This design was run with a modified .lib file in place of the original IHP SG13G2 PDK's. Gate delays, capacitances and power were changed (see the excerpt below), so these are not the results of the original IHP SG13G2. The PDK's .lef, .gds and wire RC files are unchanged.

File: src/rtl/axis_fifo_scheduler.sv
// axis_fifo_scheduler
//   Round-robin scheduler that shares one downstream AXI4-Stream consumer
//   between NUM_PORTS requesters. One port is granted at a time for a burst
//   of up to cfg_data beats (0 behaves as 1), then the grant rotates. The
//   output stage is a single register that sustains one beat per clock.
//
//   state | meaning
//   ------+---------------------------------------------------------------
//   IDLE  | no grant; scan s_axis_tvalid from ptr for the next requester
//   GRANT | port sel owns the output; beats move while load_en allows
//
// Ports
//   aclk, aresetn    clock, asynchronous active-low reset
//   cfg_data         burst length in beats
//   sts_data         one-hot current grant, 0 when idle
//   s_axis_*         NUM_PORTS upstream streams, port i at [i*W +: W]
//   m_axis_*         registered downstream stream
module axis_fifo_scheduler #(
    parameter int AXIS_TDATA_WIDTH = 32,
    parameter int NUM_PORTS        = 4,
    parameter int CNTR_WIDTH       = 8
) (
    input  logic                                  aclk,
    input  logic                                  aresetn,
    input  logic [CNTR_WIDTH-1:0]                 cfg_data,
    output logic [NUM_PORTS-1:0]                  sts_data,
    input  logic [NUM_PORTS*AXIS_TDATA_WIDTH-1:0] s_axis_tdata,
    input  logic [NUM_PORTS-1:0]                  s_axis_tvalid,
    output logic [NUM_PORTS-1:0]                  s_axis_tready,
    output logic [AXIS_TDATA_WIDTH-1:0]           m_axis_tdata,
    output logic                                  m_axis_tvalid,
    input  logic                                  m_axis_tready
);

    localparam int PW = (NUM_PORTS > 1) ? $clog2(NUM_PORTS) : 1;
    localparam int SW = PW + 1;
    localparam logic [SW-1:0] NP_W = SW'(NUM_PORTS);

    typedef enum logic {ST_IDLE, ST_GRANT} state_t;

    state_t                      state_q, state_d;
    logic [PW-1:0]               ptr_q, ptr_d;
    logic [PW-1:0]               sel_q, sel_d;
    logic [CNTR_WIDTH-1:0]       cnt_q, cnt_d;
    logic [AXIS_TDATA_WIDTH-1:0] tdata_q, tdata_d;
    logic                        tvalid_q, tvalid_d;

    logic                  load_en;
    logic                  sel_valid;
    logic                  accept;
    logic                  last_beat;
    logic [CNTR_WIDTH-1:0] limit;
    logic [PW-1:0]         sel_next;
    logic                  found;
    logic [PW-1:0]         found_idx;

    assign load_en   = ~tvalid_q | m_axis_tready;
    assign sel_valid = s_axis_tvalid[sel_q];
    assign accept    = (state_q == ST_GRANT) & sel_valid & load_en;
    assign limit     = (cfg_data == '0) ? CNTR_WIDTH'(1) : cfg_data;
    assign last_beat = (cnt_q == limit - CNTR_WIDTH'(1));
    assign sel_next  = (sel_q == PW'(NUM_PORTS - 1)) ? '0 : sel_q + PW'(1);

    // Scan from the highest offset down so the last hit, i.e. the lowest
    // offset from ptr, wins without needing a loop break.
    always_comb begin
        logic [SW-1:0] idx_w;
        idx_w     = '0;
        found     = 1'b0;
        found_idx = '0;
        for (int i = NUM_PORTS - 1; i >= 0; i--) begin
            idx_w = {1'b0, ptr_q} + SW'(i);
            if (idx_w >= NP_W) idx_w = idx_w - NP_W;
            if (s_axis_tvalid[idx_w[PW-1:0]]) begin
                found     = 1'b1;
                found_idx = idx_w[PW-1:0];
            end
        end
    end

    always_ff @(posedge aclk or negedge aresetn) begin
        if (!aresetn) begin
            state_q <= ST_IDLE;
            ptr_q   <= '0;
            sel_q   <= '0;
            cnt_q   <= '0;
        end else begin
            state_q <= state_d;
            ptr_q   <= ptr_d;
            sel_q   <= sel_d;
            cnt_q   <= cnt_d;
        end
    end

    // A dry port ends its burst early; a stalled but valid port keeps
    // everything frozen, including the beat counter.
    always_comb begin
        state_d = state_q;
        ptr_d   = ptr_q;
        sel_d   = sel_q;
        cnt_d   = cnt_q;
        case (state_q)
            ST_IDLE: begin
                if (found) begin
                    sel_d   = found_idx;
                    cnt_d   = '0;
                    state_d = ST_GRANT;
                end
            end
            ST_GRANT: begin
                if (accept && last_beat) begin
                    state_d = ST_IDLE;
                    ptr_d   = sel_next;
                end else if (!sel_valid) begin
                    state_d = ST_IDLE;
                    ptr_d   = sel_next;
                end else if (accept) begin
                    cnt_d = cnt_q + CNTR_WIDTH'(1);
                end
            end
            default: state_d = ST_IDLE;
        endcase
    end

    always_comb begin
        sts_data      = '0;
        s_axis_tready = '0;
        if (state_q == ST_GRANT) begin
            sts_data[sel_q]      = 1'b1;
            s_axis_tready[sel_q] = load_en;
        end
    end

    always_comb begin
        tdata_d  = tdata_q;
        tvalid_d = tvalid_q;
        if (accept) begin
            tdata_d  = s_axis_tdata[sel_q*AXIS_TDATA_WIDTH +: AXIS_TDATA_WIDTH];
            tvalid_d = 1'b1;
        end else if (m_axis_tready) begin
            tvalid_d = 1'b0;
        end
    end

    always_ff @(posedge aclk or negedge aresetn) begin
        if (!aresetn) begin
            tdata_q  <= '0;
            tvalid_q <= 1'b0;
        end else begin
            tdata_q  <= tdata_d;
            tvalid_q <= tvalid_d;
        end
    end

    assign m_axis_tdata  = tdata_q;
    assign m_axis_tvalid = tvalid_q;

endmodule

File: config.mk
export PLATFORM = ihp-sg13g2
export DESIGN_NAME = axis_fifo_scheduler
export DESIGN_NICKNAME = d
export VERILOG_FILES = /design/src/rtl/axis_fifo_scheduler.sv
export SDC_FILE = /design/constraint.sdc
export NUM_CORES = 1
export LEC_CHECK = 0
export ABC_AREA = 0
export BUFFER_PORTS_ARGS = -buffer_cell sg13g2_buf_2
export CORE_MARGIN = 25
export CORE_UTILIZATION = 48
export CTS_BUF_LIST = sg13g2_buf_16
export CTS_CLUSTER_DIAMETER = 100
export CTS_CLUSTER_SIZE = 5
export DETAILED_ROUTE_END_ITERATION = 8
export LIB_FILES = /design/modified/sg13g2_stdcell_typ_1p20V_25C.lib
export PLACE_DENSITY = 0.83
export SYNTH_ARGS = -nofsm -noshare
export SYNTH_HDL_FRONTEND = slang
export SYNTH_SLANG_ARGS = --single-unit
File: constraint.sdc
create_clock -name aclk -period 2 [get_ports aclk]
set_clock_uncertainty 0.2 [all_clocks]
set_input_delay 0.2 -clock aclk [delete_from_list [all_inputs] [get_ports aclk]]
set_output_delay 0.2 -clock aclk [all_outputs]
set_load 0.02 [all_outputs]
File: ihp-sg13g2_excerpts/config.mk
# Some lines of ihp-sg13g2/config.mk
# A value set with ?= is a default, which the design's own settings replace.
export DONT_USE_CELLS += \
sg13g2_lgcp_1 \
sg13g2_sighold \
sg13g2_slgcp_1 \
sg13g2_dfrbp_2
export IO_PLACER_V ?= Metal2
export IO_PLACER_H ?= Metal3
export CORE_MARGIN ?= 17.5
export PLACE_DENSITY ?= 0.65
export MIN_ROUTING_LAYER    ?= Metal2
export MAX_ROUTING_LAYER    ?= Metal5
File: ihp-sg13g2_excerpts/tech.lef
# Some lines of ihp-sg13g2/lef/sg13g2_tech.lef
LAYER Metal2
  TYPE ROUTING ;
  DIRECTION VERTICAL ;
  PITCH 0.48 ;
  WIDTH 0.20 ;
END Metal2
LAYER Metal3
  TYPE ROUTING ;
  DIRECTION HORIZONTAL ;
  PITCH 0.42 ;
  WIDTH 0.20 ;
END Metal3
LAYER Metal4
  TYPE ROUTING ;
  DIRECTION VERTICAL ;
  PITCH 0.48 ;
  WIDTH 0.20 ;
END Metal4
LAYER Metal5
  TYPE ROUTING ;
  DIRECTION HORIZONTAL ;
  PITCH 0.42 ;
  WIDTH 0.20 ;
END Metal5
# Some lines of ihp-sg13g2/lef/sg13g2_stdcell.lef
SITE CoreSite
  CLASS CORE ;
  SIZE 0.48 BY 3.78 ;
END CoreSite
File: ihp-sg13g2_excerpts/setRC.tcl
# Some lines of ihp-sg13g2/setRC.tcl
# kohm/um and pF/um, for estimates until the routed wires are extracted.
set_layer_rc -layer Metal2 -resistance 2.53519E-03 -capacitance 1.69121E-04
set_layer_rc -layer Metal3 -resistance 1.54329E-03 -capacitance 1.82832E-04
set_layer_rc -layer Metal4 -resistance 6.31424E-04 -capacitance 1.66454E-04
set_layer_rc -layer Metal5 -resistance 6.84051E-04 -capacitance 8.57431E-05
set_wire_rc -signal -resistance 2.07259E-03 -capacitance 1.73072E-04
set_wire_rc -clock -resistance 2.48603E-03 -capacitance 1.44812E-04
File: ihp-sg13g2_excerpts/modified/cells.lib
/* modified .lib: these are not the original PDK's values */
/* An excerpt, not the whole library; the values are the modified ones that the flow read. It holds,
   for a selection of cell families, the type with the most total area after synthesis of the first
   run. Some cells of the worst setup path after layout of the first run are included. Some of that
   path's arcs have their delay table, with only the index points near the path's slews and loads.
   Of an arc's conditions, only those that set its delay on the path are kept. The other tables are
   samples, cut to their first index points. Everything else is left out. */
/* /design/modified/sg13g2_stdcell_typ_1p20V_25C.lib (modified) */
library (sg13g2_stdcell_typ_1p20V_25C) {
  delay_model : table_lookup;
  capacitive_load_unit (1,pf);
  leakage_power_unit : "1pW";
  time_unit : "1ns";
  voltage_unit : "1V";
  nom_voltage : 1.2;
  power_lut_template (POWER_7x7ds1) {
    variable_1 : input_transition_time;
    variable_2 : total_output_net_capacitance;
  }
  lu_table_template (TIMING_DELAY_7x7ds1) {
    variable_1 : input_net_transition;
    variable_2 : total_output_net_capacitance;
  }
  power_lut_template (passive_POWER_7x1ds1) {
    variable_1 : input_transition_time;
  }
  cell (sg13g2_a21oi_1) {
    area : 9.072;
    cell_leakage_power : 80.1339;
    pin (Y) {
      direction : "output";
      function : "!((A1*A2)+B1)";
      timing () {
        related_pin : "A1";
        timing_sense : negative_unate;
        timing_type : combinational;
        cell_rise (TIMING_DELAY_7x7ds1) {
          index_1 ("0.0186, 0.0966, 0.174");
          index_2 ("0.001, 0.0234");
          values ( \
            "0.0342444, 0.130453", \
            "0.0530329, 0.154148", \
            "0.0633177, 0.17407" \
          );
        }
      }
    }
    pin (A1) {
      direction : "input";
      capacitance : 0.00349615;
    }
    pin (A2) {
      direction : "input";
      capacitance : 0.00353741;
    }
    pin (B1) {
      direction : "input";
      capacitance : 0.00333882;
    }
  }
  cell (sg13g2_and2_1) {
    area : 9.072;
    cell_leakage_power : 111.464;
    pin (X) {
      direction : "output";
      function : "(A*B)";
      timing () {
        related_pin : "A";
        timing_sense : positive_unate;
        timing_type : combinational;
        cell_rise (TIMING_DELAY_7x7ds1) {
          index_1 ("0.0186, 0.0966, 0.174");
          index_2 ("0.001, 0.0234");
          values ( \
            "0.0616567, 0.125626", \
            "0.0915931, 0.156468", \
            "0.111238, 0.176881" \
          );
        }
      }
    }
    pin (A) {
      direction : "input";
      capacitance : 0.00264426;
    }
    pin (B) {
      direction : "input";
      capacitance : 0.00263756;
    }
  }
  cell (sg13g2_buf_1) {
    area : 7.2576;
    cell_leakage_power : 87.1504;
    pin (X) {
      direction : "output";
      function : "A";
      timing () {
        related_pin : "A";
        timing_sense : positive_unate;
        timing_type : combinational;
        cell_rise (TIMING_DELAY_7x7ds1) {
          index_1 ("0.0186, 0.0966, 0.174, 0.3294");
          index_2 ("0.0234, 0.039, 0.0648");
          values ( \
            "0.10263, 0.141413, 0.205429", \
            "0.132813, 0.171659, 0.235574", \
            "0.151993, 0.190765, 0.254788", \
            "0.180407, 0.219106, 0.282839" \
          );
        }
      }
    }
    pin (A) {
      direction : "input";
      capacitance : 0.00291977;
    }
  }
  cell (sg13g2_dfrbpq_1) {
    area : 48.9888;
    cell_leakage_power : 290.994;
    pin (Q) {
      direction : "output";
      function : "IQ";
      timing () {
        related_pin : "CLK";
        timing_sense : non_unate;
        timing_type : rising_edge;
        cell_rise (TIMING_DELAY_7x7ds1) {
          index_1 ("0.0186, 0.0966");
          index_2 ("0.0234, 0.039, 0.0648");
          values ( \
            "0.170598, 0.203951, 0.259291", \
            "0.199971, 0.233413, 0.288477" \
          );
        }
      }
    }
    pin (CLK) {
      direction : "input";
      capacitance : 0.0026035;
      internal_power () {
        rise_power (passive_POWER_7x1ds1) {
          index_1 ("0.0186, 0.0966, 0.174");
          values ( \
            "0.0082851, 0.00799537, 0.00801517" \
          );
        }
      }
    }
    pin (D) {
      direction : "input";
      capacitance : 0.00133444;
    }
    pin (RESET_B) {
      direction : "input";
      capacitance : 0.00478146;
    }
    ff (IQ,IQN) {
      clear : "RESET_B'";
      clocked_on : "CLK";
      next_state : "D";
    }
  }
  cell (sg13g2_inv_1) {
    area : 5.4432;
    cell_leakage_power : 39.692;
    pin (Y) {
      direction : "output";
      function : "!(A)";
      timing () {
        related_pin : "A";
        timing_sense : negative_unate;
        timing_type : combinational;
        cell_rise (TIMING_DELAY_7x7ds1) {
          index_1 ("0.0186, 0.0966");
          index_2 ("0.001, 0.0234, 0.039");
          values ( \
            "0.0164518, 0.0679175, 0.10251", \
            "0.0318667, 0.101903, 0.137874" \
          );
        }
      }
    }
    pin (A) {
      direction : "input";
      capacitance : 0.00344094;
    }
  }
  cell (sg13g2_mux2_1) {
    area : 18.144;
    pin (X) {
      direction : "output";
      function : "(!S*A0)+(S*A1)";
      timing () {
        related_pin : "S";
        timing_sense : negative_unate;
        timing_type : combinational;
        when : "(A0 * !A1)";
        cell_fall (TIMING_DELAY_7x7ds1) {
          index_1 ("0.0966, 0.174, 0.3294");
          index_2 ("0.001, 0.0234");
          values ( \
            "0.197791, 0.273697", \
            "0.222256, 0.298026", \
            "0.257349, 0.333227" \
          );
        }
      }
    }
    pin (A0) {
      direction : "input";
      capacitance : 0.00325324;
    }
    pin (A1) {
      direction : "input";
      capacitance : 0.00337499;
    }
    pin (S) {
      direction : "input";
      capacitance : 0.00590886;
    }
  }
  cell (sg13g2_mux4_1) {
    area : 38.1024;
    cell_leakage_power : 330.132;
    pin (X) {
      direction : "output";
      function : "(A0*(!S0*!S1))+(A1*(S0*!S1))+(A2*(!S0*S1))+(A3*(S0*S1))";
      internal_power () {
        related_pin : "S1";
        rise_power (POWER_7x7ds1) {
          index_1 ("0.0186, 0.0966");
          index_2 ("0.001, 0.0234");
          values ( \
            "0.00669282, 0.0069621", \
            "0.00695688, 0.00728304" \
          );
        }
      }
    }
    pin (A0) {
      direction : "input";
      capacitance : 0.00325541;
    }
    pin (A1) {
      direction : "input";
      capacitance : 0.0032289;
    }
    pin (A2) {
      direction : "input";
      capacitance : 0.00325383;
    }
    pin (A3) {
      direction : "input";
      capacitance : 0.00332609;
    }
    pin (S0) {
      direction : "input";
      capacitance : 0.00965107;
    }
    pin (S1) {
      direction : "input";
      capacitance : 0.00587112;
    }
  }
  cell (sg13g2_nand2b_1) {
    area : 9.072;
    cell_leakage_power : 72.0261;
    pin (Y) {
      direction : "output";
      function : "!(!A_N*B)";
    }
    pin (A_N) {
      direction : "input";
      capacitance : 0.0024664;
    }
    pin (B) {
      direction : "input";
      capacitance : 0.00332791;
    }
  }
  cell (sg13g2_nand3_1) {
    area : 9.072;
    pin (Y) {
      direction : "output";
      function : "!(A*B*C)";
      timing () {
        related_pin : "C";
        timing_sense : negative_unate;
        timing_type : combinational;
        cell_rise (TIMING_DELAY_7x7ds1) {
          index_1 ("0.0966, 0.174");
          index_2 ("0.001, 0.0234");
          values ( \
            "0.0549607, 0.124237", \
            "0.0705589, 0.155926" \
          );
        }
      }
    }
    pin (A) {
      direction : "input";
      capacitance : 0.00316775;
    }
    pin (B) {
      direction : "input";
      capacitance : 0.00331044;
    }
    pin (C) {
      direction : "input";
      capacitance : 0.00327709;
    }
  }
  cell (sg13g2_nor3_1) {
    area : 9.072;
    cell_leakage_power : 66.5589;
    pin (Y) {
      direction : "output";
      function : "!(A+B+C)";
      timing () {
        related_pin : "A";
        timing_sense : negative_unate;
        timing_type : combinational;
        cell_rise (TIMING_DELAY_7x7ds1) {
          index_1 ("0.0186, 0.0966");
          index_2 ("0.001, 0.0234, 0.039");
          values ( \
            "0.052969, 0.190165, 0.284378", \
            "0.0706146, 0.209059, 0.303567" \
          );
        }
      }
    }
    pin (A) {
      direction : "input";
      capacitance : 0.00409493;
    }
    pin (B) {
      direction : "input";
      capacitance : 0.00411027;
    }
    pin (C) {
      direction : "input";
      capacitance : 0.00394231;
    }
  }
  cell (sg13g2_o21ai_1) {
    area : 9.072;
    cell_leakage_power : 101.312;
    pin (Y) {
      direction : "output";
      function : "!((A1+A2)*B1)";
      timing () {
        related_pin : "A1";
        timing_sense : negative_unate;
        timing_type : combinational;
        cell_rise (TIMING_DELAY_7x7ds1) {
          index_1 ("0.0186, 0.0966");
          index_2 ("0.001, 0.0234");
          values ( \
            "0.0528048, 0.176665", \
            "0.0753252, 0.202265" \
          );
        }
      }
      internal_power () {
        related_pin : "B1";
        rise_power (POWER_7x7ds1) {
          index_1 ("0.0186, 0.0966, 0.174");
          index_2 ("0.001, 0.0234, 0.039");
          values ( \
            "0.0012083, 0.00157471, 0.00156927", \
            "0.00109887, 0.00140631, 0.00143412", \
            "0.00120466, 0.00130311, 0.00140039" \
          );
        }
      }
    }
    pin (A1) {
      direction : "input";
      capacitance : 0.00475389;
    }
    pin (A2) {
      direction : "input";
      capacitance : 0.00471025;
    }
    pin (B1) {
      direction : "input";
      capacitance : 0.00452558;
    }
  }
  cell (sg13g2_or4_1) {
    area : 14.5152;
    cell_leakage_power : 105.493;
    pin (X) {
      direction : "output";
      function : "(A+B+C+D)";
      timing () {
        related_pin : "A";
        timing_sense : positive_unate;
        timing_type : combinational;
        cell_rise (TIMING_DELAY_7x7ds1) {
          index_1 ("0.0186, 0.0966, 0.174");
          index_2 ("0.001, 0.0234");
          values ( \
            "0.0763315, 0.155026", \
            "0.125012, 0.203533", \
            "0.158651, 0.238568" \
          );
        }
      }
    }
    pin (A) {
      direction : "input";
      capacitance : 0.00245846;
    }
    pin (B) {
      direction : "input";
      capacitance : 0.00237229;
    }
    pin (C) {
      direction : "input";
      capacitance : 0.00234117;
    }
    pin (D) {
      direction : "input";
      capacitance : 0.00226318;
    }
  }
  cell (sg13g2_xnor2_1) {
    area : 14.5152;
    cell_leakage_power : 124.651;
    pin (Y) {
      direction : "output";
      function : "!(A^B)";
      timing () {
        related_pin : "A";
        timing_sense : non_unate;
        timing_type : combinational;
        cell_rise (TIMING_DELAY_7x7ds1) {
          index_1 ("0.0186, 0.0966, 0.174");
          index_2 ("0.001, 0.0234, 0.039");
          values ( \
            "0.0380773, 0.13049, 0.193443", \
            "0.0573565, 0.153008, 0.216215", \
            "0.069333, 0.172457, 0.23621" \
          );
        }
      }
    }
    pin (A) {
      direction : "input";
      capacitance : 0.00770185;
    }
    pin (B) {
      direction : "input";
      capacitance : 0.00697098;
    }
  }
}
(results with the modified .lib)
# After elaboration in Yosys (flattened, before gate mapping)
# Cells that the tools add are included.
classes:
  add_sub_neg: 10
  magnitude_cmp: 10
  n_eq_ne: 7
  shift: 1
  n_mux: 41
  bitwise: 6
  reduce_logical: 7
ops:
  columns: ["cell", "count"]
  rows:
  - ["$shiftx A128 B8 Y32", 1]
  - ["$mux W8", 5]
  - ["$mux W2", 11]
  - ["$pmux W8 S2", 1]
  - ["$lt A2 B3 Y1 const B", 5]
  - ["$mux W1", 15]
  - ["$bmux W1 S2", 5]
  - ["$ge A3 B3 Y1 const B", 3]
  - ["$add A8 B1 Y8 const B", 1]
  - ["$eq A8 B8 Y1", 1]
  - ["$logic_not A8 Y1", 1]
  - ["$mux W4", 2]
  - ["$sub A2 B1 Y2 const B", 4]
  - ["$sub A8 B1 Y8 const B", 1]
  - ["$add A2 B2 Y3 const B", 2]
  - ["$ne A2 B1 Y1 const B", 3]
  - ["$and A4 B4 Y4", 1]
  - ["$ne A2 B2 Y1 const B", 2]
  - ["$reduce_and A2 Y1", 2]
  - ["$reduce_and A4 Y1", 1]
  - ["$add A2 B1 Y3 const B", 1]
  - ["$ge A2 B3 Y1 const B", 1]
  - ["$add A2 B1 Y2 const B", 1]
  - ["$and A1 B1 Y1", 2]
  - ["other kinds (8)", 10]
totals:
  reg_bits: 46
  out_inout_bits: 41
  word_cells: 88

# Depth between registers and ports, before layout
# Gate-level depths: netlist of the first run.
logic_depth:
  ltp_word: 11
  ltp_mapped: 10
  depth_no_buf: 7

# Least setup slack after synthesis of the first run
# Ideal clock, no wire load.
synth_path:
  path_type: "input -> register"
  startpoint: "input cfg_data[1]"
  endpoint: "register cnt_q[3]"
  t_arrival_ns: 1.372
  required_ns: 1.705
  setup_slack_ns: 0.333
  path_stages: 10
  n_path_buf: 3
  cell_sequence: "buf_4 -> or4_1 -> buf_1 -> nor4_1 -> mux2_1 -> a21oi_1 -> nor4_2 -> buf_8 -> mux2_1 -> o21ai_1"
synth_between:
  elab_chain_cells: 7
synth_rtl:
  columns: ["item", "line_no", "rtl"]
  rows:
  - ["start: declaration", "25", "input logic [CNTR_WIDTH-1:0] cfg_data,"]
  - ["$logic_not A8 Y1", "60", "assign limit = (cfg_data == '0) ? CNTR_WIDTH'(1) : cfg_data;"]
  - ["$mux W8 (*)", "60", null]
  - ["$sub A8 B1 Y8 (*)", "61", "assign last_beat = (cnt_q == limit - CNTR_WIDTH'(1));"]
  - ["$eq A8 B8 Y1 (*)", "61", null]
  - ["$logic_and A1 B1 Y1 (*)", "111", "if (accept && last_beat) begin"]
  - ["$ne A2 B2 Y1 (no source line) (*)", null, null]
  - ["$reduce_and A4 Y1 (no source line) (*)", null, null]
  - ["end signal: assignment", "91", "cnt_q <= cnt_d;"]
  - ["end: declaration", "44", "logic [CNTR_WIDTH-1:0] cnt_q, cnt_d;"]
# Every way passes the cells marked *; elsewhere a longest branch is shown, timed or not.
# A chain may end at the register's enable or synchronous reset.

# Final worst setup path of the first run
layout_path:
  startpoint: "register sel_q[1]"
  endpoint: "register tdata_q[6], in the netlist m_axis_tdata[6]"
layout_between:
  elab_chain_cells: 4
  elab_cells_between_ends: 5
  cone_classes: "shift: 1; mux: 2; bitwise: 2"
layout_rtl:
  columns: ["item", "line_no", "rtl"]
  rows:
  - ["start: declaration", "43", "logic [PW-1:0] sel_q, sel_d;"]
  - ["start signal: assignment", "90", "sel_q <= sel_d;"]
  - ["parallel branches: the longest is 4 deep, another holds $shiftx A128 B8 Y32", null, null]
  - ["end signal: assignment", "150", "tdata_q <= tdata_d;"]
  - ["end: declaration", "45", "logic [AXIS_TDATA_WIDTH-1:0] tdata_q, tdata_d;"]
# Parallel ways; which one is timed is not known. The select of a mux whose other input is x is not followed.

# The excerpt's cells in the synthesized netlist of the first run
synth_cells_by_type:
  columns: ["lib_cell", "count", "area_um2"]
  rows:
  - ["dfrbpq_1", 46, 2253.5]
  - ["mux4_1", 33, 1257.4]
  - ["mux2_1", 41, 743.9]
  - ["o21ai_1", 16, 145.2]
  - ["buf_1", 19, 137.9]
  - ["nor3_1", 11, 99.8]
  - ["nand2b_1", 10, 90.7]
  - ["nand3_1", 10, 90.7]
  - ["a21oi_1", 9, 81.6]
  - ["or4_1", 5, 72.6]
  - ["inv_1", 12, 65.3]
  - ["and2_1", 4, 36.3]
  - ["xnor2_1", 2, 29.0]
  - ["types not in the excerpt (18)", 56, 591.5]
  - ["all cells", 274, 5695.4]

# Slew, load and delay along the final worst setup path of the first run
# Extracted parasitics: loads include the wires, and delays are computed at the effective capacitance, not at the whole load.
layout_path_start:
  path_type: "register -> register"
  launch_clk_at_ns: 0.1494
layout_path_arcs:
  columns: ["lib_cell", "arc", "edges", "input_wire_delay_ns", "in_slew_ns", "output_load_pF", "arc_delay_ns", "t_out_ns"]
  rows:
  - ["dfrbpq_1", "CLK->Q", "rise->rise", 0.0000, 0.0194, 0.0540, 0.2361, 0.3856]
  - ["mux4_1", "S1->X", "rise->fall", 0.0004, 0.1719, 0.0202, 0.2644, 0.6503]
  - ["nand3_1", "C->Y", "fall->rise", 0.0004, 0.1087, 0.0083, 0.0806, 0.7314]
  - ["buf_1", "A->X", "rise->rise", 0.0000, 0.0594, 0.0371, 0.1521, 0.8836]
  - ["buf_1", "A->X", "rise->rise", 0.0002, 0.1394, 0.0527, 0.2158, 1.0995]
  - ["buf_1", "A->X", "rise->rise", 0.0005, 0.1949, 0.0642, 0.2565, 1.3565]
  - ["mux2_1", "S->X", "rise->fall", 0.0004, 0.2362, 0.0062, 0.2537, 1.6107]
layout_path_end:
  t_arrival_ns: 1.6108
  required_ns: 1.8563
  setup_slack_ns: 0.2456

(results with the modified .lib)
==> results.toml, run 1 <==
[yosys]
synth_top_area_cell = "dfrbpq_1"
ys_ff_latch = 46
synth_simple_gate_area_share_pct = 14.5
avgSynthCellArea_um2 = 20.8
syn-cell-area_um2 = 5700
synth_compound_area_share_pct = 4.94
ys_seq_area_share_pct = 39.6
synthCells = 274
syn-num-nets = 417
yosysTopAreaCellShare_pct = 39.6
ys_warn_count = 1
synth_xor_area_share_pct = 1.02
synthTopCellsByArea = "dfrbpq_1 40%, mux4_1 22%, mux2_1 13%, o21ai_1 2.5%, buf_1 2.4%"
synth_cell_types = 31
synth_top_cells_by_count = "46 x dfrbpq_1, 41 x mux2_1, 33 x mux4_1"
yosysMostFrequentCell = "dfrbpq_1"
synth_comb_area_leader = "multiplexers"
synth.mux.area_fraction_pct = 35.1
synth_ff_type = "dfrbpq_1"

[clocking]
cts_buffer_depth = 2
cts_tree = "done"
clockRootBuffer = "buf_16"
cts_buffers = 9
cts.sinks = 46
clock_latency_ps = 150
clk_pin_slew_ps = 20
ctsResizeCount = 0
htree_levels = 3

[grt]
gr-usage-all-layers_pct = 9.29
grt_max_degree = 9
grt_pass1_vias = 3066
antenna_found_initial = 0
grt_pass1_wl_mm = 25.8
overflow = 0

[run_status]
status = "finished clean"

[detailed_routing]
num_vias = 3103
viasPerCell = 6.48
routedWlPerCell_um = 37.2
drt_wl_total_mm = 17.8
drt-initial-drc-count = 220
drc = 0
wl_metal2_mm = 10.0
metal3_length_mm = 7.48
ant_nets = 0
wl_metal4_um = 342
first_pass_iters = 4

[hold_path]
hold_end = "m_axis_tvalid"
hp-class = "input port to flop"
hold_depth = 3
min_from = "m_axis_tready"

[critical_path]
arrival_ps = 1610
start_kind = "flop"
slowest_stage = "mux4_1"
cp_max_fo = 8
worst_setup_path_end_kind = "flop"
timing.rr.start = "sel_q[1]"
reg2reg_to = "m_axis_tdata[6]"
worstSetupPathType = "flop to flop"
crit_path_frequent_cell = "buf_1"
cp_num_buf_inv = 3
crit_family = "buffers and inverters"
rrSetupSlack_ps = 250
path_cells = "mux4_1 > nand3_1 > buf_1 > buf_1 > buf_1 > mux2_1"
rr_worst_depth = 6
cpPeakStageDelay_ps = 260
critPathRequiredTime_ps = 1860

[floorplan]
initial_core_util_pct = 49.6
core_um2 = 11500
taps = 0
die_h_um = 159
rows = 28
die-area_um2 = 25300
pin_count = 184
die_w_um = 159

[sta]
final.period_utilization_pct = 87.7
rsz0062_at_grt = "no"
drv_slew = 0
drv_fanout = 0
setup_viol = 0
fmax_mhz = 570
relSlewSlack_pct = 84.6
post-route-min-period_ps = 1750
final_hold_viol_count = 0
tns_ps = 0
worst_pin_slew_ps = 387

[cells_and_area]
fillCellCount = 521
regArea_um2 = 2250
area.growth.synth_to_final_pct = 37.4
multiInputGateArea_um2 = 3170
antennaDiodeCount = 0
nets = 622
drive_above_1_share_pct = 41.1

[power]
power_w = 0.00489
powerDensity_nw_per_um2 = 625
leakagePower_nw = 197
vdd_drop_max_v = 0.00450

[placement]
globalplace.congestion = 0.632
dp_hpwl_mm = 14.9
numPortBuffers = 183

[job]
maxCapViolCount = 0
per-layer routing:
layer | vias up | GRT usage, % | share of wire (%)
Metal5 | - | 0 | 0
Metal3 | 89 | 13.7 | 42
Metal1 | 1524 | - | -
Metal4 | 0 | 0 | 1.9
Metal2 | 1490 | 24.8 | 56
layout by cell type, fill, tap and decap left out, drive strengths merged, types with 11 or more instances in the layout:
cell      n
inv      14
nor3     11
o21ai    16
mux4     33
mux2     41
buf     225
dfrbpq   46
nor2     14
flip-flops by register name (all words and copies together), names as in the netlist:
name	count
state_q	1
m_axis_tdata	32
m_axis_tvalid	1
cnt_q	8
ptr_q	2
sel_q	2
worst max path at each step:
stage | slack (ps) | endpoint | cells after the start | startpoint
final | 250 | m_axis_tdata[6] | 6 | sel_q[1]
after floorplan | 330 | cnt_q[3] | 10 | cfg_data[1]
after detailed placement | 190 | cnt_q[4] | 10 | cfg_data[1]
after CTS | 270 | m_axis_tdata[8] | 6 | sel_q[1]
after global routing | 180 | m_axis_tdata[6] | 6 | sel_q[1]
after global placement | 220 | cnt_q[4] | 9 | cfg_data[1]
where the power goes:
part           switching [W]  total (W)  internal [W]
logic                0.00124    0.00245       0.00122
registers           0.000233    0.00163       0.00140
clock network       0.000296   0.000802      0.000505
total                0.00177    0.00489       0.00313
worst register-to-register path: cells and delay by family (launching register included):
family | cells | stage delay, ps
multiplexers | 2 | 510
buffers and inverters | 3 | 630
flip-flops | 1 | 240
AND/OR/NAND/NOR | 1 | 80
cells by family after synthesis:
logic type             after synthesis
AO/OA/AOI/OAI                       29
XOR/XNOR                             4
buffers and inverters               35
flip-flops                          46
multiplexers                        74
AND/OR/NAND/NOR                     86
what timing repair did:
action	4_1_cts	5_1_grt
setup buffers	0	0
hold endpoints to repair	2	0
hold buffers	1	0
final cells by class:
| class | count | share of cell area, % |
|---|---|---|
| clock inverter | 2 | 0.139 |
| clock buffer | 9 | 5.22 |
| multi-input combinational | 193 | 40.5 |
| inverter | 12 | 0.834 |
| sequential | 46 | 28.8 |
| timing repair buffer | 217 | 24.5 |
metrics by stage:
stage | hold slack [ps] | area [um2] | std cells | util [%] | setup slack, ps
final | 62.6 | 7830 | 479 | 68.2 | 246
after global routing | 60.8 | 7830 | 479 | 68.2 | 178
after CTS | 53.1 | 7830 | 479 | 68.2 | 267
after detailed placement | 66.8 | 7390 | 467 | 64.4 | 187
after global placement | 60.8 | 7390 | 467 | 64.4 | 222
after floorplan | 66.6 | 5700 | 274 | - | 333
No activity file was read; power rests on OpenSTA's default activity.
==> run 2: changes to the inputs <==
--- a/config.mk
+++ b/config.mk
@@ -7,14 +7,16 @@
 export LEC_CHECK = 0
 export ABC_AREA = 0
 export BUFFER_PORTS_ARGS = -buffer_cell sg13g2_buf_2
+export CELL_PAD_IN_SITES_DETAIL_PLACEMENT = 1
+export CELL_PAD_IN_SITES_GLOBAL_PLACEMENT = 2
 export CORE_MARGIN = 25
-export CORE_UTILIZATION = 48
+export CORE_UTILIZATION = 30
 export CTS_BUF_LIST = sg13g2_buf_16
 export CTS_CLUSTER_DIAMETER = 100
 export CTS_CLUSTER_SIZE = 5
 export DETAILED_ROUTE_END_ITERATION = 8
 export LIB_FILES = /design/modified/sg13g2_stdcell_typ_1p20V_25C.lib
-export PLACE_DENSITY = 0.83
+export PLACE_DENSITY = 0.82
 export SYNTH_ARGS = -nofsm -noshare
 export SYNTH_HDL_FRONTEND = slang
 export SYNTH_SLANG_ARGS = --single-unit
(results with the modified .lib)
==> run 2 against run 1 <==
Routed wire length grew 2.8%. Register-to-register slack lost 30 ps. Critical endpoint is now cnt_q[4]. Die area grew 40%. Critical path type unchanged.
==> results.toml, run 2 (synthesized netlist as in run 1, its figures left out) <==
[power]
powerDensity_nw_per_um2 = 628
vdd_drop_max_v = 0.00630
leakagePower_nw = 451

[clocking]
htree_levels = 3
ctsResizeCount = 0
cts.sinks = 46
clock_latency_ps = 150
postCtsSetupRepairBufs = 0
clk_pin_slew_ps = 20
holdBufCountCts = 0
cts_buffer_depth = 2
clockRootBuffer = "buf_16"
cts_tree = "done"
cts_buffers = 9

[critical_path]
cp_max_fo = 8
arrival_ps = 1640
critPathRequiredTime_ps = 1860
worstSetupPathType = "flop to flop"
timing.rr.start = "sel_q[0]"
crit_start = "sel_q[0]"
worst_setup_path_end_kind = "flop"
start_kind = "flop"

[sta]
tns_ps = 0
timing.hold.ws_ps = 24.3
final.period_utilization_pct = 89.2
relSlewSlack_pct = 84.8
fmax_mhz = 560
worst_pin_slew_ps = 381
rsz0062_at_grt = "no"
drv_fanout = 0
drv_slew = 0
post-route-min-period_ps = 1780
final_hold_viol_count = 0
setup_viol = 0

[placement]
numPortBuffers = 183
dp_hpwl_mm = 15.9
globalplace.congestion = 0.628

[floorplan]
die_h_um = 188
rows = 36
initial_core_util_pct = 30.5
pin_count = 184
core_um2 = 18700
taps = 0
die-area_um2 = 35300
die_w_um = 188

[run_status]
status = "finished clean"

[detailed_routing]
routedWlPerCell_um = 38.3
ant_nets = 0
drc = 0
first_pass_iters = 4
drt-initial-drc-count = 150
viasPerCell = 6.14
drt_wl_total_mm = 18.3
num_vias = 2940

[grt]
grt_pass1_wl_mm = 26.8
grt_max_degree = 9
grt_pass1_vias = 3289
use_metal4_pct = 0
top_usage_layer = "Metal2"
overflow = 0
antenna_found_initial = 0
use_metal3_pct = 11.5
metal2_usage_pct = 16.5
gr-usage-all-layers_pct = 6.86

[hold_path]
hp-class = "input port to async pin"

[cells_and_area]
drive_above_1_share_pct = 40.5
area.growth.synth_to_final_pct = 37.2
nets = 622
largest_register_ffs = 32
final_cell_mix = "183 x buf_2, 46 x dfrbpq_1, 41 x mux2_1"
mostFrequentLayoutCell = "buf_2"
antennaDiodeCount = 0

[job]
maxCapViolCount = 0
## run 2: cell types whose count changed in the layout (fill, tap and decap cells not counted)
cell	change
buf_1	+4
dlygate4sd3_1	-1
buf_2	-3
## run 2: area by class of cell
cell class | instances | area, um2
Clock buffer | 9 | 408
Inverter | 12 | 65.3
Clock inverter | 2 | 10.9
Multi-Input combinational cell | 193 | 3170
Timing Repair Buffer | 217 | 1910
Sequential cell | 46 | 2250
Fill cell | 1272 | 10900
## run 2: through the flow
step	setup WS [ps]	cells	util [%]	instance area, um2	total power (W)
final	216	479	41.8	7810	0.00491
after global routing	67.9	479	41.8	7810	0.00518
after CTS	172	479	41.8	7810	0.00495
after detailed placement	98.0	468	39.6	7390	0.00410
after global placement	175	468	39.6	7390	0.00407
after floorplan	333	274	-	5700	0.00335
## run 2: path summary, 6_finish.rpt
path	to	slack, ps	cells after the start
max	cnt_q[4]	220	8
min	m_axis_tdata[19]	20	1
max reg2reg	cnt_q[4]	220	8
min reg2reg	m_axis_tdata[8]	80	1
max in group asynchronous	cnt_q[3]	1100	3
min in group aclk	m_axis_tvalid	70	3
## run 2: report_power, final
part / internal (W) / switching [W]
combinational: 0.00122 / 0.00125
clock: 0.000506 / 0.000309
sequential: 0.00140 / 0.000216
## run 2: metal layers
metal	routed length (um)	share of wire, %
Metal2	9630	53
Metal3	8550	47
Metal4	162	0.88
Metal5	0	0
## run 2: worst max-delay path, cell delays in order (launching register included)
cell	delay, ps
dfrbpq_1	150
mux4_1	300
nand3_1	140
inv_1	90
nand3_1	150
nor4_2	160
buf_1	210
mux2_1	230
nand2b_1	70
==> run 3: changes to the inputs <==
--- a/config.mk
+++ b/config.mk
@@ -16,6 +16,7 @@
 export CTS_CLUSTER_SIZE = 5
 export DETAILED_ROUTE_END_ITERATION = 8
 export LIB_FILES = /design/modified/sg13g2_stdcell_typ_1p20V_25C.lib
+export MAX_ROUTING_LAYER = Metal4
 export PLACE_DENSITY = 0.82
 export SYNTH_ARGS = -nofsm -noshare
 export SYNTH_HDL_FRONTEND = slang
(results with the modified .lib)
==> run 3 against run 2 <==
Combinational power about the same. Sequential cell count unchanged. Design area unchanged. Non-clock buffer count unchanged. Die area unchanged. Setup slack improved by 12 ps.
==> results.toml, run 3 (synthesized netlist as in run 1, its figures left out) <==
[run_status]
status = "finished clean"

[detailed_routing]
wl_metal2_mm = 9.68
routedWlPerCell_um = 38.3
num_vias = 2922
wl_metal4_um = 70
drc = 0
metal3_length_mm = 8.62
drt_wl_total_mm = 18.4
drt-initial-drc-count = 150
top_layer = "Metal4"
ant_nets = 0
viasPerCell = 6.10
first_pass_iters = 4

[cells_and_area]
antennaDiodeCount = 0
fillCellCount = 1272
drive_above_1_share_pct = 40.5
multiInputGateArea_um2 = 3170
final_cell_mix = "183 x buf_2, 46 x dfrbpq_1, 41 x mux2_1"
regArea_um2 = 2250
area.growth.synth_to_final_pct = 37.2
mostFrequentLayoutCell = "buf_2"
largest_register_ffs = 32
nets = 622

[floorplan]
die-area_um2 = 35300
initial_core_util_pct = 30.5
die_h_um = 188
rows = 36
die_w_um = 188
pin_count = 184
core_um2 = 18700
taps = 0

[hold_path]
hp-class = "input port to async pin"

[power]
powerDensity_nw_per_um2 = 628
leakagePower_nw = 451
vdd_drop_max_v = 0.00632

[sta]
relSlewSlack_pct = 84.8
final_hold_viol_count = 0
final.period_utilization_pct = 88.6
setup_viol = 0
fmax_mhz = 564
rsz0062_at_grt = "no"
finalWorstSetupSlack_ps = 228
drv_fanout = 0
drv_slew = 0
tns_ps = 0
worst_pin_slew_ps = 381
post-route-min-period_ps = 1770

[job]
maxCapViolCount = 0

[clocking]
ctsResizeCount = 0
cts_tree = "done"
cts.sinks = 46
htree_levels = 3
cts_buffers = 9
clockRootBuffer = "buf_16"
postCtsSetupRepairBufs = 0
clock_latency_ps = 150
cts_buffer_depth = 2
holdBufCountCts = 0
clk_pin_slew_ps = 20

[grt]
grt_max_degree = 9
antenna_found_initial = 0
overflow = 0
grt_pass1_wl_mm = 26.9
gr-usage-all-layers_pct = 9.50
grt_pass1_vias = 3302

[placement]
pre_cts_ws_ps = 98.0
dp_hpwl_mm = 15.9
numPortBuffers = 183
globalplace.congestion = 0.793

[critical_path]
rr_worst_depth = 8
worst_setup_path_end_kind = "flop"
crit_start = "sel_q[0]"
reg2reg_to = "cnt_q[4]"
endpoint = "cnt_q[4]"
worstSetupPathType = "flop to flop"
timing.rr.start = "sel_q[0]"
cp_max_fo = 8
arrival_ps = 1630
start_kind = "flop"
critPathRequiredTime_ps = 1860
rrSetupSlack_ps = 230
==> run 3: cell counts in the layout (fill, tap and decap cells not counted) <==
Identical to the previous run, type by type.
==> run 3: area by class of cell <==
class / count / share of cell area (%)
inverter: 12 / 0.836
sequential: 46 / 28.8
clock buffer: 9 / 5.23
multi-input combinational: 193 / 40.5
clock inverter: 2 / 0.139
timing repair buffer: 217 / 24.4
==> run 3: per-stage QoR <==
step           power [W]  cells  hold WS [ps]  utilization, %  instance area (um2)
3_3_place_gp     0.00407    468          76.7            39.6                 7390
5_1_grt          0.00518    479          20.9            41.8                 7810
3_5_place_dp     0.00410    468          79.6            39.6                 7390
6_report         0.00491    479          25.6            41.8                 7810
4_1_cts          0.00495    479          18.4            41.8                 7810
2_1_floorplan    0.00335    274          66.6               -                 5700
==> run 3: how the worst min path moves through the flow <==
stage                    start          endpoint  slack [ps]  cells past startpoint
4_1_cts                aresetn  m_axis_tdata[19]          20                      1
6_report               aresetn  m_axis_tdata[19]          30                      1
2_1_floorplan          aresetn          cnt_q[0]          70                      0
3_5_place_dp   m_axis_tdata[3]   m_axis_tdata[3]          80                      1
3_3_place_gp   m_axis_tdata[3]   m_axis_tdata[3]          80                      1
5_1_grt                aresetn  m_axis_tdata[19]          20                      1
==> run 3: per-layer routing <==
metal   GRT usage, %  vias up
Metal1             -     1523
Metal2          16.5     1380
Metal3          11.5       19
Metal4             0        0
Metal5             -        -
==> run 3: report_power, final <==
part           internal, W  switching, W
Sequential         0.00140      0.000217
Clock             0.000506      0.000309
Combinational      0.00122       0.00125
Total              0.00313       0.00178
==> run 3: critical path, cell delays in order, from the launching register on <==
cell	delay [ps]
dfrbpq_1	150
mux4_1	290
nand3_1	140
inv_1	100
nand3_1	150
nor4_2	160
buf_1	200
mux2_1	230
nand2b_1	70
